`src/rtl/uart_cmd_pkg.sv`:
```
// Shared constants and state encoding for the UART command responder.
// Opcodes, reply bytes and the FSM state enum live here.
package uart_cmd_pkg;

  localparam logic [7:0] OP_WRITE = 8'h57;  // 'W'
  localparam logic [7:0] OP_READ  = 8'h52;  // 'R'

  localparam logic [7:0] RSP_OK   = 8'h4B;  // 'K'
  localparam logic [7:0] RSP_BAD  = 8'h3F;  // '?'
  localparam logic [7:0] RSP_PERR = 8'h45;  // 'E'

  typedef enum logic [2:0] {
    ST_IDLE,
    ST_GET_ADDR,
    ST_GET_DATA,
    ST_EXEC,
    ST_SEND
  } state_e;

  function automatic logic is_opcode(input logic [7:0] b);
    return (b == OP_WRITE) || (b == OP_READ);
  endfunction

endpackage

```
`src/rtl/uart_cmd_regfile.sv`:
```
// Four 8-bit registers: one synchronous write port, one combinational read port.
// All registers are also exposed flat, reg n at bits [8n+7:8n].
module uart_cmd_regfile (
  input  logic        clk_i,
  input  logic        rst_i,
  input  logic        we_i,
  input  logic [1:0]  addr_i,
  input  logic [7:0]  wdata_i,
  output logic [7:0]  rdata_o,
  output logic [31:0] reg_out_o
);

  logic [3:0][7:0] regs_q;

  always_ff @(posedge clk_i) begin
    if (rst_i) begin
      regs_q <= '0;
    end else if (we_i) begin
      regs_q[addr_i] <= wdata_i;
    end
  end

  assign rdata_o   = regs_q[addr_i];
  assign reg_out_o = regs_q;

endmodule

```
`src/rtl/uart_cmd_responder.sv`:
```
// Byte-oriented command responder: 'W' addr data writes a register, 'R' addr reads one,
// every command ends in a one-byte reply. Optional parity abort: UART_CMD_PARITY_CHK_EN.
module uart_cmd_responder
  import uart_cmd_pkg::*;
#(
  parameter int TIMEOUT_CYCLES = 100000,
  parameter int TO_W           = 20
) (
  input  logic        CLK,
  input  logic        RESET,
  input  logic [7:0]  RX_DATA,
  input  logic        RX_READY,
  input  logic        RX_PARITY_ERR,
  input  logic        TX_READY,
  output logic        TX_START,
  output logic [7:0]  TX_DATA,
  output logic [31:0] REG_OUT,
  output logic        BUSY,
  output logic        OVERRUN,
  output state_e      DBG_STATE
);

  // Handshakes: a received byte is the rising edge of the RX_READY level (one byte per
  // edge, RX_DATA valid with it). In SEND, TX_START rises once TX_READY is high and
  // stays high until TX_READY is seen low, which marks the byte as taken.
  localparam logic [TO_W-1:0] TO_LAST = TO_W'(TIMEOUT_CYCLES - 1);

  state_e          state_q, state_d;
  logic            rx_prev_q;
  logic            rx_new;
  logic            in_get;
  logic            timeout;
  logic            parity_abort;
  logic [7:0]      opcode_q, opcode_d;
  logic [7:0]      addr_q, addr_d;
  logic [7:0]      data_q, data_d;
  logic [7:0]      reply_q, reply_d;
  logic            tx_start_q, tx_start_d;
  logic            overrun_q, overrun_d;
  logic [TO_W-1:0] to_cnt_q, to_cnt_d;
  logic            reg_we;
  logic [7:0]      rd_data;

  assign rx_new  = RX_READY & ~rx_prev_q;
  assign in_get  = (state_q == ST_GET_ADDR) || (state_q == ST_GET_DATA);
  assign timeout = (to_cnt_q >= TO_LAST);

`ifdef UART_CMD_PARITY_CHK_EN
  logic receiving;
  assign receiving    = (state_q == ST_IDLE) || in_get;
  assign parity_abort = rx_new & RX_PARITY_ERR & receiving;
`else
  logic unused_parity;
  assign unused_parity = RX_PARITY_ERR;
  assign parity_abort  = 1'b0;
`endif

  always_ff @(posedge CLK) begin
    if (RESET) begin
      state_q <= ST_IDLE;
    end else begin
      state_q <= state_d;
    end
  end

  always_comb begin
    state_d = state_q;
    case (state_q)
      ST_IDLE: begin
        if (parity_abort)                state_d = ST_SEND;
        else if (rx_new && is_opcode(RX_DATA)) state_d = ST_GET_ADDR;
        else if (rx_new)                 state_d = ST_SEND;
      end
      ST_GET_ADDR: begin
        // A byte arriving on the expiry cycle wins over the timeout.
        if (parity_abort)  state_d = ST_SEND;
        else if (rx_new)   state_d = (opcode_q == OP_WRITE) ? ST_GET_DATA : ST_EXEC;
        else if (timeout)  state_d = ST_IDLE;
      end
      ST_GET_DATA: begin
        if (parity_abort)  state_d = ST_SEND;
        else if (rx_new)   state_d = ST_EXEC;
        else if (timeout)  state_d = ST_IDLE;
      end
      ST_EXEC: state_d = ST_SEND;
      ST_SEND: begin
        if (tx_start_q && !TX_READY) state_d = ST_IDLE;
      end
      default: state_d = ST_IDLE;
    endcase
  end

  always_comb begin
    opcode_d   = opcode_q;
    addr_d     = addr_q;
    data_d     = data_q;
    reply_d    = reply_q;
    tx_start_d = tx_start_q;
    reg_we     = 1'b0;
    overrun_d  = overrun_q | (rx_new & ((state_q == ST_EXEC) || (state_q == ST_SEND)));
    if (rx_new || !in_get)       to_cnt_d = '0;
    else if (to_cnt_q != '1)     to_cnt_d = to_cnt_q + TO_W'(1);
    else                         to_cnt_d = to_cnt_q;
    case (state_q)
      ST_IDLE: begin
        if (parity_abort)                      reply_d  = RSP_PERR;
        else if (rx_new && is_opcode(RX_DATA)) opcode_d = RX_DATA;
        else if (rx_new)                       reply_d  = RSP_BAD;
      end
      ST_GET_ADDR: begin
        if (parity_abort)  reply_d = RSP_PERR;
        else if (rx_new)   addr_d  = RX_DATA;
      end
      ST_GET_DATA: begin
        if (parity_abort)  reply_d = RSP_PERR;
        else if (rx_new)   data_d  = RX_DATA;
      end
      ST_EXEC: begin
        if (addr_q[7:2] != 6'd0) begin
          reply_d = RSP_BAD;
        end else if (opcode_q == OP_WRITE) begin
          reg_we  = 1'b1;
          reply_d = RSP_OK;
        end else begin
          reply_d = rd_data;
        end
      end
      ST_SEND: begin
        if (!tx_start_q && TX_READY)      tx_start_d = 1'b1;
        else if (tx_start_q && !TX_READY) tx_start_d = 1'b0;
      end
      default: ;
    endcase
  end

  // The RX_READY delay register resets high so a level held across reset is not a byte.
  always_ff @(posedge CLK) begin
    if (RESET) begin
      rx_prev_q  <= 1'b1;
      opcode_q   <= '0;
      addr_q     <= '0;
      data_q     <= '0;
      reply_q    <= '0;
      tx_start_q <= 1'b0;
      overrun_q  <= 1'b0;
      to_cnt_q   <= '0;
    end else begin
      rx_prev_q  <= RX_READY;
      opcode_q   <= opcode_d;
      addr_q     <= addr_d;
      data_q     <= data_d;
      reply_q    <= reply_d;
      tx_start_q <= tx_start_d;
      overrun_q  <= overrun_d;
      to_cnt_q   <= to_cnt_d;
    end
  end

  uart_cmd_regfile u_regfile (
    .clk_i     (CLK),
    .rst_i     (RESET),
    .we_i      (reg_we),
    .addr_i    (addr_q[1:0]),
    .wdata_i   (data_q),
    .rdata_o   (rd_data),
    .reg_out_o (REG_OUT)
  );

  assign TX_START  = tx_start_q;
  assign TX_DATA   = reply_q;
  assign BUSY      = (state_q != ST_IDLE);
  assign OVERRUN   = overrun_q;
  assign DBG_STATE = state_q;

endmodule

```
`config.mk`:
```
export PLATFORM = asap7
export DESIGN_NAME = uart_cmd_responder
export DESIGN_NICKNAME = d
export VERILOG_FILES = /design/src/rtl/uart_cmd_pkg.sv /design/src/rtl/uart_cmd_regfile.sv /design/src/rtl/uart_cmd_responder.sv
export SDC_FILE = /design/constraint.sdc
export NUM_CORES = 1
export LEC_CHECK = 0
export BUFFER_PORTS_ARGS = -buffer_cell BUFx3_ASAP7_75t_R
export CAP_MARGIN = 10
export CORE_ASPECT_RATIO = 1.4
export CORE_MARGIN = 1.5
export CORE_UTILIZATION = 55
export CORNER = TC
export DETAILED_ROUTE_END_ITERATION = 8
export PLACE_DENSITY = 0.85
export SYNTH_ARGS = -nofsm -noshare
export SYNTH_HDL_FRONTEND = slang
export SYNTH_SLANG_ARGS = --single-unit
```
`constraint.sdc`:
```
# times in ps, capacitances in fF
create_clock -name CLK -period 380 [get_ports CLK]
set_input_delay 19 -clock CLK [delete_from_list [all_inputs] [get_ports CLK]]
set_output_delay 19 -clock CLK [all_outputs]
set_load 1 [all_outputs]
```
==> metrics.md, run 1 <==
| Metric | Value |
|---|---|
| Status | complete, no violations |
| Core area | 111 µm² |
| Setup Viol. Count Final | 0 |
| Leak pwr | 70.3 nW |
| Critical Path Source | to_cnt_q[0] |
| WS Path Type | reg -> reg |
| TritonCTS Buffers | 9 |
| Period utilisation layout | 0.865 |
| Library cells used by synthesis | 33 |
| Fraction of layout instances using a drive strength above 1 | 0.369 |
| Worst EP required | 441 ps |
| Data arrival, critical path | 390 ps |
| Worst slew pin tran | 162 ps |
| Largest area contributor in the netlist | DFFHQNx1 |
| Layout area overhead | 14.7% |
| Vias | 4,545 |
| Clk buf depth | 2 |
| RSZ-0062 raised after global routing | false |
| Reg2reg start | to_cnt_q[0] |
| Worst hold path class | in -> reg |
| Total gr overflow | 0 |
| RePlAce Congestion | 0.559 |
| Synth Warn # | 1 |
| CP Launch Type | register |
| Hpwl dp | 912 µm |
| Root buffer cell | BUFx4 |
| Hold_sp | RX_DATA[0] |
| Crit-path max FO | 9 |
| Initial DRC count | 158 |
| CTS clk-pin slew, worst paths | 26 ps |
| Pins over their slew limit | 0 |
| Io pins | 59 |
| Post-synth top area share | 0.420 |
| Slew HR | 0.494 |
| Final nets | 559 |
| ANT cells | 0 |
| Htree depth | 3 |
| WHS | 3.93 ps |
| First-pass GRT wire length | 1.97 mm |
| Final WL | 1.25 mm |
| Design area | 71.6 µm² |
| FF+latch count, synth | 90 |
| Mean Syn Cell Area | 0.130 µm² |
| Largest net degree at the start of global routing | 52 |
| Initial Util | 0.561 |
| Power Density | 6970 nW/µm² |
| Ys async rst share | 0 |
| Remaining routing DRC violations | 0 |
| Placed instance area | 68.2 µm² |
| Syn Nets | 495 |
| Count leader, synth | DFFHQNx1 |
| Die W | 12.0 µm |
| Die H | 15.6 µm |
| Post_cts resized | 0 |
| Vias per inst | 7.08 |
| Ys flop type | DFFHQNx1 |
| Pre-CTS setup slack | 55.6 ps |
| Worst Setup Slack, final | 51.1 ps |
| Cells after synthesis | 482 |
| CTS sink count | 90 |
| Dominant cells by area after synthesis | DFFHQNx1, OA211x2, NAND2x1 |
| Setup tns final | 0 ps |
| Die Area | 187 µm² |
| Post-CTS setup buffer count | 0 |
| CTS tree | done |
| Number of I/O port buffers | 57 |
| Vias in the first global route | 4,180 |
| Post-route ant nets | 0 |
| Fmax | 3040 MHz |
| Synth Cell Area | 62.5 µm² |
| Hold Violations, Final | 0 |
| Seq/Total Area, Yosys | 0.420 |
| Clock latency on the worst-skew pair | 67 ps |
| Critical Path Sink Type | register |
| GR Util All Layers | 0.0789 |
| Synth top cells by count | DFFHQNx1, INVx1, OA211x2 |
| Min Clock Period, post-route | 329 ps |
| Max-cap check violation count | 0 |
| FP Rows | 46 |
| Routed length per instance | 1.95 µm |
| Skew final | 6.09 ps |
| # fillers | 574 |
| DR pass1 iterations | 4 |
| Peak VDD IR | 3050 µV |
-- final timing paths --
check             cells past startpoint  slack (ps)            to
setup reg to reg                      5          51  to_cnt_q[18]
setup / recovery                      5          51  to_cnt_q[18]
hold reg to reg                       1          53   opcode_q[2]
hold / removal                        3           4     data_q[0]
-- what timing repair did --
action                                 CTS  global route
endpoints found under the hold margin   37            14
setup endpoints to repair                0             0
hold buffers                            14             8
-- registers in the layout (all words and copies together) (netlist names) --
| register | flops |
|---|---|
| OVERRUN | 1 |
| TX_START | 1 |
| addr_q | 8 |
| to_cnt_q | 20 |
| rx_prev_q | 1 |
| TX_DATA | 8 |
| u_regfile.reg_out_o | 32 |
| opcode_q | 8 |
| data_q | 8 |
| DBG_STATE | 3 |
-- routing by layer --
| layer | part of all wire | wire (µm) | GRT usage | vias up |
|---|---|---|---|---|
| M1 | - | - | - | 1811 |
| M5 | 0.034 | 42 | 0.0249 | 0 |
| M7 | 0 | 0 | 0 | - |
| M4 | 0.085 | 106 | 0.0229 | 50 |
| M6 | 0 | 0 | 0 | 0 |
| M3 | 0.54 | 681 | 0.177 | 276 |
| M2 | 0.34 | 422 | 0.156 | 2408 |
-- layout by cell type, fill, tap and decap left out, types with 8 or more instances in the layout --
master / instances
NAND2x1: 49
OR3x1: 41
OAI21x1: 8
OA211x2: 63
BUFx3: 62
AOI211x1: 10
OA21x2: 8
AOI21x1: 8
BUFx4: 9
OR2x2: 8
AND3x1: 17
AND5x1: 9
AND2x2: 10
BUFx2: 23
OR4x1: 9
DFFHQNx1: 90
AO21x1: 12
INVx1: 70
-- critical path: stages (launching register included) --
cell and delay (ps):
DFFHQNx1 70, OR5x1 76, OR3x2 57, OR4x2 59
OR4x1 42, AND3x2 19
-- logic make-up (layout without fill, tap and decap cells) --
family	after synthesis	after routing	synth area share
buf+inv	102	170	0.0875
xor+xnor	6	6	0.0154
flops	90	90	0.420
compound gates	116	116	0.226
simple gates	168	168	0.251
-- power breakdown --
group | internal [mW] | leakage (nW) | total [mW] | switching, mW
registers | 0.284 | 19.7 | 0.288 | 0.00385
clock network | 0.0801 | 2.28 | 0.176 | 0.0963
logic | 0.0177 | 48.3 | 0.0350 | 0.0173
total | 0.382 | 70.3 | 0.500 | 0.117
-- layout make-up --
cell class                      instances  area, µm²  share of cell area
Multi-Input combinational cell        290       30.8               0.429
Clock buffer                           12       1.55              0.0216
Tap cell                               92       2.68              0.0375
Inverter                               71       3.12              0.0436
Clock inverter                          3      0.248             0.00346
Timing Repair Buffer                   84       7.03              0.0981
Sequential cell                        90       26.2               0.366
-- stage by stage --
stage / util / power, mW / std cells
final: 0.643 / 0.500 / 642
after global routing: 0.643 / 0.511 / 642
after CTS: 0.638 / 0.499 / 634
after detailed placement: 0.613 / 0.332 / 605
after global placement: 0.613 / 0.332 / 605
after floorplan: - / 0.320 / 482
Power figures use the tool's default switching activity.
==> inputs of run 2 (changes only) <==
--- a/config.mk
+++ b/config.mk
@@ -5,14 +5,14 @@
 export SDC_FILE = /design/constraint.sdc
 export NUM_CORES = 1
 export LEC_CHECK = 0
-export BUFFER_PORTS_ARGS = -buffer_cell BUFx3_ASAP7_75t_R
 export CAP_MARGIN = 10
 export CORE_ASPECT_RATIO = 1.4
 export CORE_MARGIN = 1.5
-export CORE_UTILIZATION = 55
+export CORE_UTILIZATION = 30
 export CORNER = TC
 export DETAILED_ROUTE_END_ITERATION = 8
-export PLACE_DENSITY = 0.85
+export DONT_BUFFER_PORTS = 1
+export PLACE_DENSITY = 0.53
 export SYNTH_ARGS = -nofsm -noshare
 export SYNTH_HDL_FRONTEND = slang
 export SYNTH_SLANG_ARGS = --single-unit
==> run 2 against run 1 <==
Effect of this change: first-iteration DRC count down 39%; hold slack got worse by 1.0 ps; total power rose by 4.7%; clock-buffer cell count unchanged; critical path depth is the same; setup slack improved by 27 ps; clock power increased by 17%; critical path type unchanged; critical endpoint is now u_regfile.reg_out_o[8]; largest cell class unchanged; highest routed layer unchanged.
==> metrics.md, run 2 (same netlist as run 1, synthesis figures left out) <==
| Metric | Value |
|---|---|
| Clock latency on the worst-skew pair | 68 ps |
| CTS clk-pin slew, worst paths | 27 ps |
| Die Area | 305 µm² |
| CTS sink count | 90 |
| Root buffer cell | BUFx4 |
| Min Clock Period, post-route | 302 ps |
| Htree depth | 3 |
| Power Density | 7490 nW/µm² |
| Total gr overflow | 0 |
| DR pass1 iterations | 3 |
| Largest net degree at the start of global routing | 52 |
| Vias in the first global route | 4,109 |
| RePlAce Congestion | 0.518 |
| FP Rows | 62 |
| Fmax | 3320 MHz |
| Pre-CTS setup slack | 82.2 ps |
| WP depth | 5 |
| Max-cap check violation count | 0 |
| Post-CTS setup buffer count | 0 |
| TritonCTS Buffers | 9 |
| Peak VDD IR | 2630 µV |
| Core area | 203 µm² |
| Hold Violations, Final | 0 |
| Worst slew pin tran | 162 ps |
| Max FFs per register | 32 |
| Period utilisation layout | 0.794 |
| Fraction of layout instances using a drive strength above 1 | 0.328 |
| Vias | 4,390 |
| Worst Setup Slack, final | 78.5 ps |
| Io pins | 59 |
| Final WL | 1.42 mm |
| CTS tree | done |
| Data arrival, critical path | 362 ps |
| Layout area overhead | 11.9% |
| Post-route ant nets | 0 |
| Leak pwr | 63.8 nW |
| Initial DRC count | 96 |
| Critical Path Sink Type | register |
| Most frequent cells in the layout | DFFHQNx1, INVx1, OA211x2 |
| Crit path cell chain | AND4x1 -> NAND3x1 -> OR3x1 -> OR3x1 -> OA211x2 |
| Remaining routing DRC violations | 0 |
| ANT cells | 0 |
| Routed length per instance | 2.22 µm |
| Clk buf depth | 2 |
| Setup Viol. Count Final | 0 |
| Vias per inst | 6.86 |
| Critical path's top delay family | simple AND/OR/NAND/NOR gates |
| Critical Path Most Common Cell | OR3x1 |
| Die W | 15.2 µm |
| Worst reg-to-reg path cell count | 5 |
| Most common cell after layout, fill and taps aside | DFFHQNx1 |
| Die H | 20.1 µm |
| CP Launch Type | register |
| R2r setup slk | 78 ps |
| Status | complete, no violations |
| GR Util All Layers | 0.0560 |
| WS Path Type | reg -> reg |
| Crit path buf inv count | 0 |
| WHS Path Cells | 3 |
| Worst hold path class | in -> reg |
| Setup tns final | 0 ps |
| First-pass GRT wire length | 2.16 mm |
| Slew HR | 0.494 |
| Pins over their slew limit | 0 |
| Crit-path max FO | 24 |
| Skew final | 6.03 ps |
| Final nets | 525 |
| Slowest cell on the critical path | OR3x1 |
| Initial Util | 0.307 |
| Number of I/O port buffers | 0 |
| Hpwl dp | 1.01 mm |
| CP peak stage delay | 85 ps |
| Worst EP required | 440 ps |
| RSZ-0062 raised after global routing | false |
run 2: cell types whose count changed in the layout (fill, tap and decap cells not counted), sizes merged:
cell     before  now
INV          74   73
BUF          96   62
CKINVDC       0    1
run 2: final cells by class:
class / count / area [µm²]
sequential: 90 / 26.2
inverter: 71 / 3.12
timing repair buffer: 50 / 3.76
clock buffer: 12 / 1.91
tap: 124 / 3.62
clock inverter: 3 / 0.496
multi-input combinational: 290 / 30.8
fill: 971 / 133
run 2: path summary, 6_finish.rpt:
| path | startpoint | end |
|---|---|---|
| setup reg to reg | addr_q[6] | u_regfile.reg_out_o[8] |
| hold / removal | RX_DATA[1] | addr_q[1] |
| hold reg to reg | opcode_q[0] | opcode_q[0] |
| setup / recovery | addr_q[6] | u_regfile.reg_out_o[8] |
run 2: worst reg2reg max path: cells and delay by family (launching register included):
family          cells  stage delay [ps]
compound gates      1               36
simple gates        4              198
flops               1               62
run 2: power breakdown:
| part | total [mW] | internal, mW | switching (mW) | leakage [nW] |
|---|---|---|---|---|
| sequential | 0.287 | 0.284 | 0.00276 | 19.7 |
| clock | 0.206 | 0.104 | 0.102 | 2.99 |
| combinational | 0.0302 | 0.0127 | 0.0175 | 41.1 |
run 2: timing repair:
item                       in CTS  in global routing
setup endpoints to repair       0                  0
hold endpoints to repair       41                  4
hold buffers                   38                  4
resized for setup               0                  0
run 2: stage by stage:
step | utilization | power, mW | std cells | hold WS, ps | instance area (µm²)
floorplan | - | 0.320 | 482 | 29.2 | 62.5
global route | 0.344 | 0.537 | 640 | 0.0739 | 69.9
detailed placement | 0.317 | 0.322 | 583 | 19.1 | 64.4
global placement | 0.317 | 0.322 | 583 | 19.1 | 64.4
finish | 0.344 | 0.523 | 640 | 2.89 | 69.9
CTS | 0.342 | 0.526 | 636 | 0.625 | 69.6
run 2: metal layers:
| layer | track usage | wire length, µm | part of all wire | vias to the layer above |
|---|---|---|---|---|
| M1 | - | - | - | 1743 |
| M2 | 0.123 | 562 | 0.40 | 2431 |
| M3 | 0.115 | 716 | 0.50 | 173 |
| M4 | 0.0172 | 94 | 0.066 | 43 |
| M5 | 0.0164 | 46 | 0.032 | 0 |
| M6 | 0 | 0 | 0 | 0 |
| M7 | 0 | 0 | 0 | - |
==> inputs of run 3 (changes only) <==
==> constraint.sdc (replaced) <==
# times in ps, capacitances in fF
create_clock -name CLK -period 295 [get_ports CLK]
set_input_delay 14.75 -clock CLK [delete_from_list [all_inputs] [get_ports CLK]]
set_output_delay 14.75 -clock CLK [all_outputs]
set_load 1 [all_outputs]
==> run 3 against run 2 <==
Effect of this change: cell count up 3.9%; setup slack worse by 57 ps; highest routed layer unchanged; sequential share of layout area fell by 1.2 points; largest power group unchanged; fmax up 10%; hold slack better by 4.2 ps; flip-flop and latch count stayed put; critical path type unchanged; final area is 3.2% higher.
==> metrics.md, run 3 (same netlist as run 1, synthesis figures left out) <==
| Metric | Value |
|---|---|
| Fraction of layout instances using a drive strength above 1 | 0.359 |
| Htree depth | 3 |
| Clk buf depth | 2 |
| Vias | 4,483 |
| Setup tns final | 0 ps |
| Final nets | 549 |
| Power Density | 9560 nW/µm² |
| Core area | 203 µm² |
| WS Path Type | reg -> reg |
| Number of I/O port buffers | 0 |
| Hold Violations, Final | 0 |
| Die Area | 305 µm² |
| Crit path buf inv count | 0 |
| Layout area overhead | 15.5% |
| WP depth | 5 |
| Reg2reg start | to_cnt_q[3] |
| Period utilisation layout | 0.929 |
| Max-cap check violation count | 0 |
| Root buffer cell | BUFx4 |
| GR Util All Layers | 0.0562 |
| Skew final | 5.82 ps |
| Pre-CTS setup slack | 21.0 ps |
| CTS sink count | 90 |
| Die W | 15.2 µm |
| Most common cell after layout, fill and taps aside | DFFHQNx1 |
| Status | complete, no violations |
| R2r setup slk | 21 ps |
| Final WL | 1.44 mm |
| RSZ-0062 raised after global routing | false |
| M3 Use GR | 0.118 |
| Vias in the first global route | 4,184 |
| RePlAce Congestion | 0.511 |
| TritonCTS Buffers | 9 |
| Die H | 20.1 µm |
| Pins over their slew limit | 0 |
| First-pass GRT wire length | 2.17 mm |
| FP Rows | 62 |
| CP Launch Type | register |
| Vias per inst | 6.74 |
| Hpwl dp | 1.03 mm |
| Remaining routing DRC violations | 0 |
| Power, Total | 0.690 mW |
| Worst hold path class | in -> reg |
| M4 GRT Util | 0.0143 |
| Worst reg-to-reg path cell count | 5 |
| Critical Path Source | to_cnt_q[3] |
| Peak VDD IR | 2560 µV |
| CP peak stage delay | 62 ps |
| Busiest layer in global routing | M2 |
| DR pass1 iterations | 4 |
| Data arrival, critical path | 328 ps |
| Initial Util | 0.307 |
| Slowest cell on the critical path | DFFHQNx1 |
| Worst slew pin tran | 120 ps |
| Post-route ant nets | 0 |
| Worst Setup Slack, final | 21.1 ps |
| Setup Viol. Count Final | 0 |
| ANT cells | 0 |
| Critical Path End | to_cnt_q[19] |
| Most frequent cells in the layout | DFFHQNx1, INVx1, OA211x2 |
| Routed length per instance | 2.17 µm |
| CTS clk-pin slew, worst paths | 31 ps |
| Worst EP required | 349 ps |
| Clock latency on the worst-skew pair | 67 ps |
| Io pins | 59 |
| Max FFs per register | 32 |
| Total gr overflow | 0 |
| Crit-path max FO | 6 |
| Crit path cell chain | OR5x1 -> OR3x2 -> OR4x2 -> OR3x1 -> AOI21x1 |
| Largest net degree at the start of global routing | 52 |
| Critical Path Sink Type | register |
| CTS tree | done |
| Slew HR | 0.625 |
| Min Clock Period, post-route | 274 ps |
| Worst R2R End | to_cnt_q[19] |
| Initial DRC count | 79 |
| Leak pwr | 68.5 nW |
| Critical path's top delay family | simple AND/OR/NAND/NOR gates |
| Post_cts resized | 0 |
| Routing usage on M2 | 0.123 |
| Fmax | 3650 MHz |
run 3: timing repair:
item | CTS | global route
setup buffers | 0 | 0
endpoints found under the hold margin | 41 | 1
hold buffers | 43 | 1
run 3: through the flow:
step	instance area, µm²	utilization	instances	hold WS, ps
2_1_floorplan	62.5	-	482	24.9
5_1_grt	72.2	0.355	665	2.87
4_1_cts	72.1	0.354	664	1.12
3_3_place_gp	66.4	0.326	605	15.2
6_report	72.2	0.355	665	7.04
3_5_place_dp	66.4	0.326	605	14.9
run 3: where the power goes:
group          internal, mW  leakage, nW  switching, mW  total [mW]
clock                 0.148         3.25          0.131       0.279
sequential            0.366         19.7        0.00359       0.370
combinational        0.0181         45.5         0.0230      0.0412
total                 0.532         68.5          0.157       0.690
run 3: how the worst min path moves through the flow:
| stage | start | endpoint | cells past startpoint |
|---|---|---|---|
| CTS | RX_DATA[2] | data_q[2] | 3 |
| floorplan | RX_DATA[2] | opcode_q[0] | 2 |
| global placement | RESET | opcode_q[4] | 1 |
| global route | RX_READY | rx_prev_q | 4 |
| detailed placement | RESET | DBG_STATE[2] | 1 |
| finish | RX_READY | rx_prev_q | 4 |
run 3: worst register-to-register path: stages, from the launching register on:
cell      delay, ps
DFFHQNx1         62
OR5x1            56
OR3x2            38
OR4x2            57
OR3x1            35
AOI21x1          13
run 3: layout make-up:
cell class                      instances  area (µm²)
Fill cell                            1021         131
Multi-Input combinational cell        290        30.8
Sequential cell                        90        26.2
Timing Repair Buffer                   74        5.83
Tap cell                              124        3.62
Inverter                               71        3.12
Clock buffer                           14        2.14
Clock inverter                          2       0.437
run 3: per-layer routing:
metal / vias up / wire length, µm
M7: - / 0
M3: 200 / 747
M5: 0 / 43
M6: 0 / 0
M4: 47 / 89
M1: 1792 / -
M2: 2444 / 561
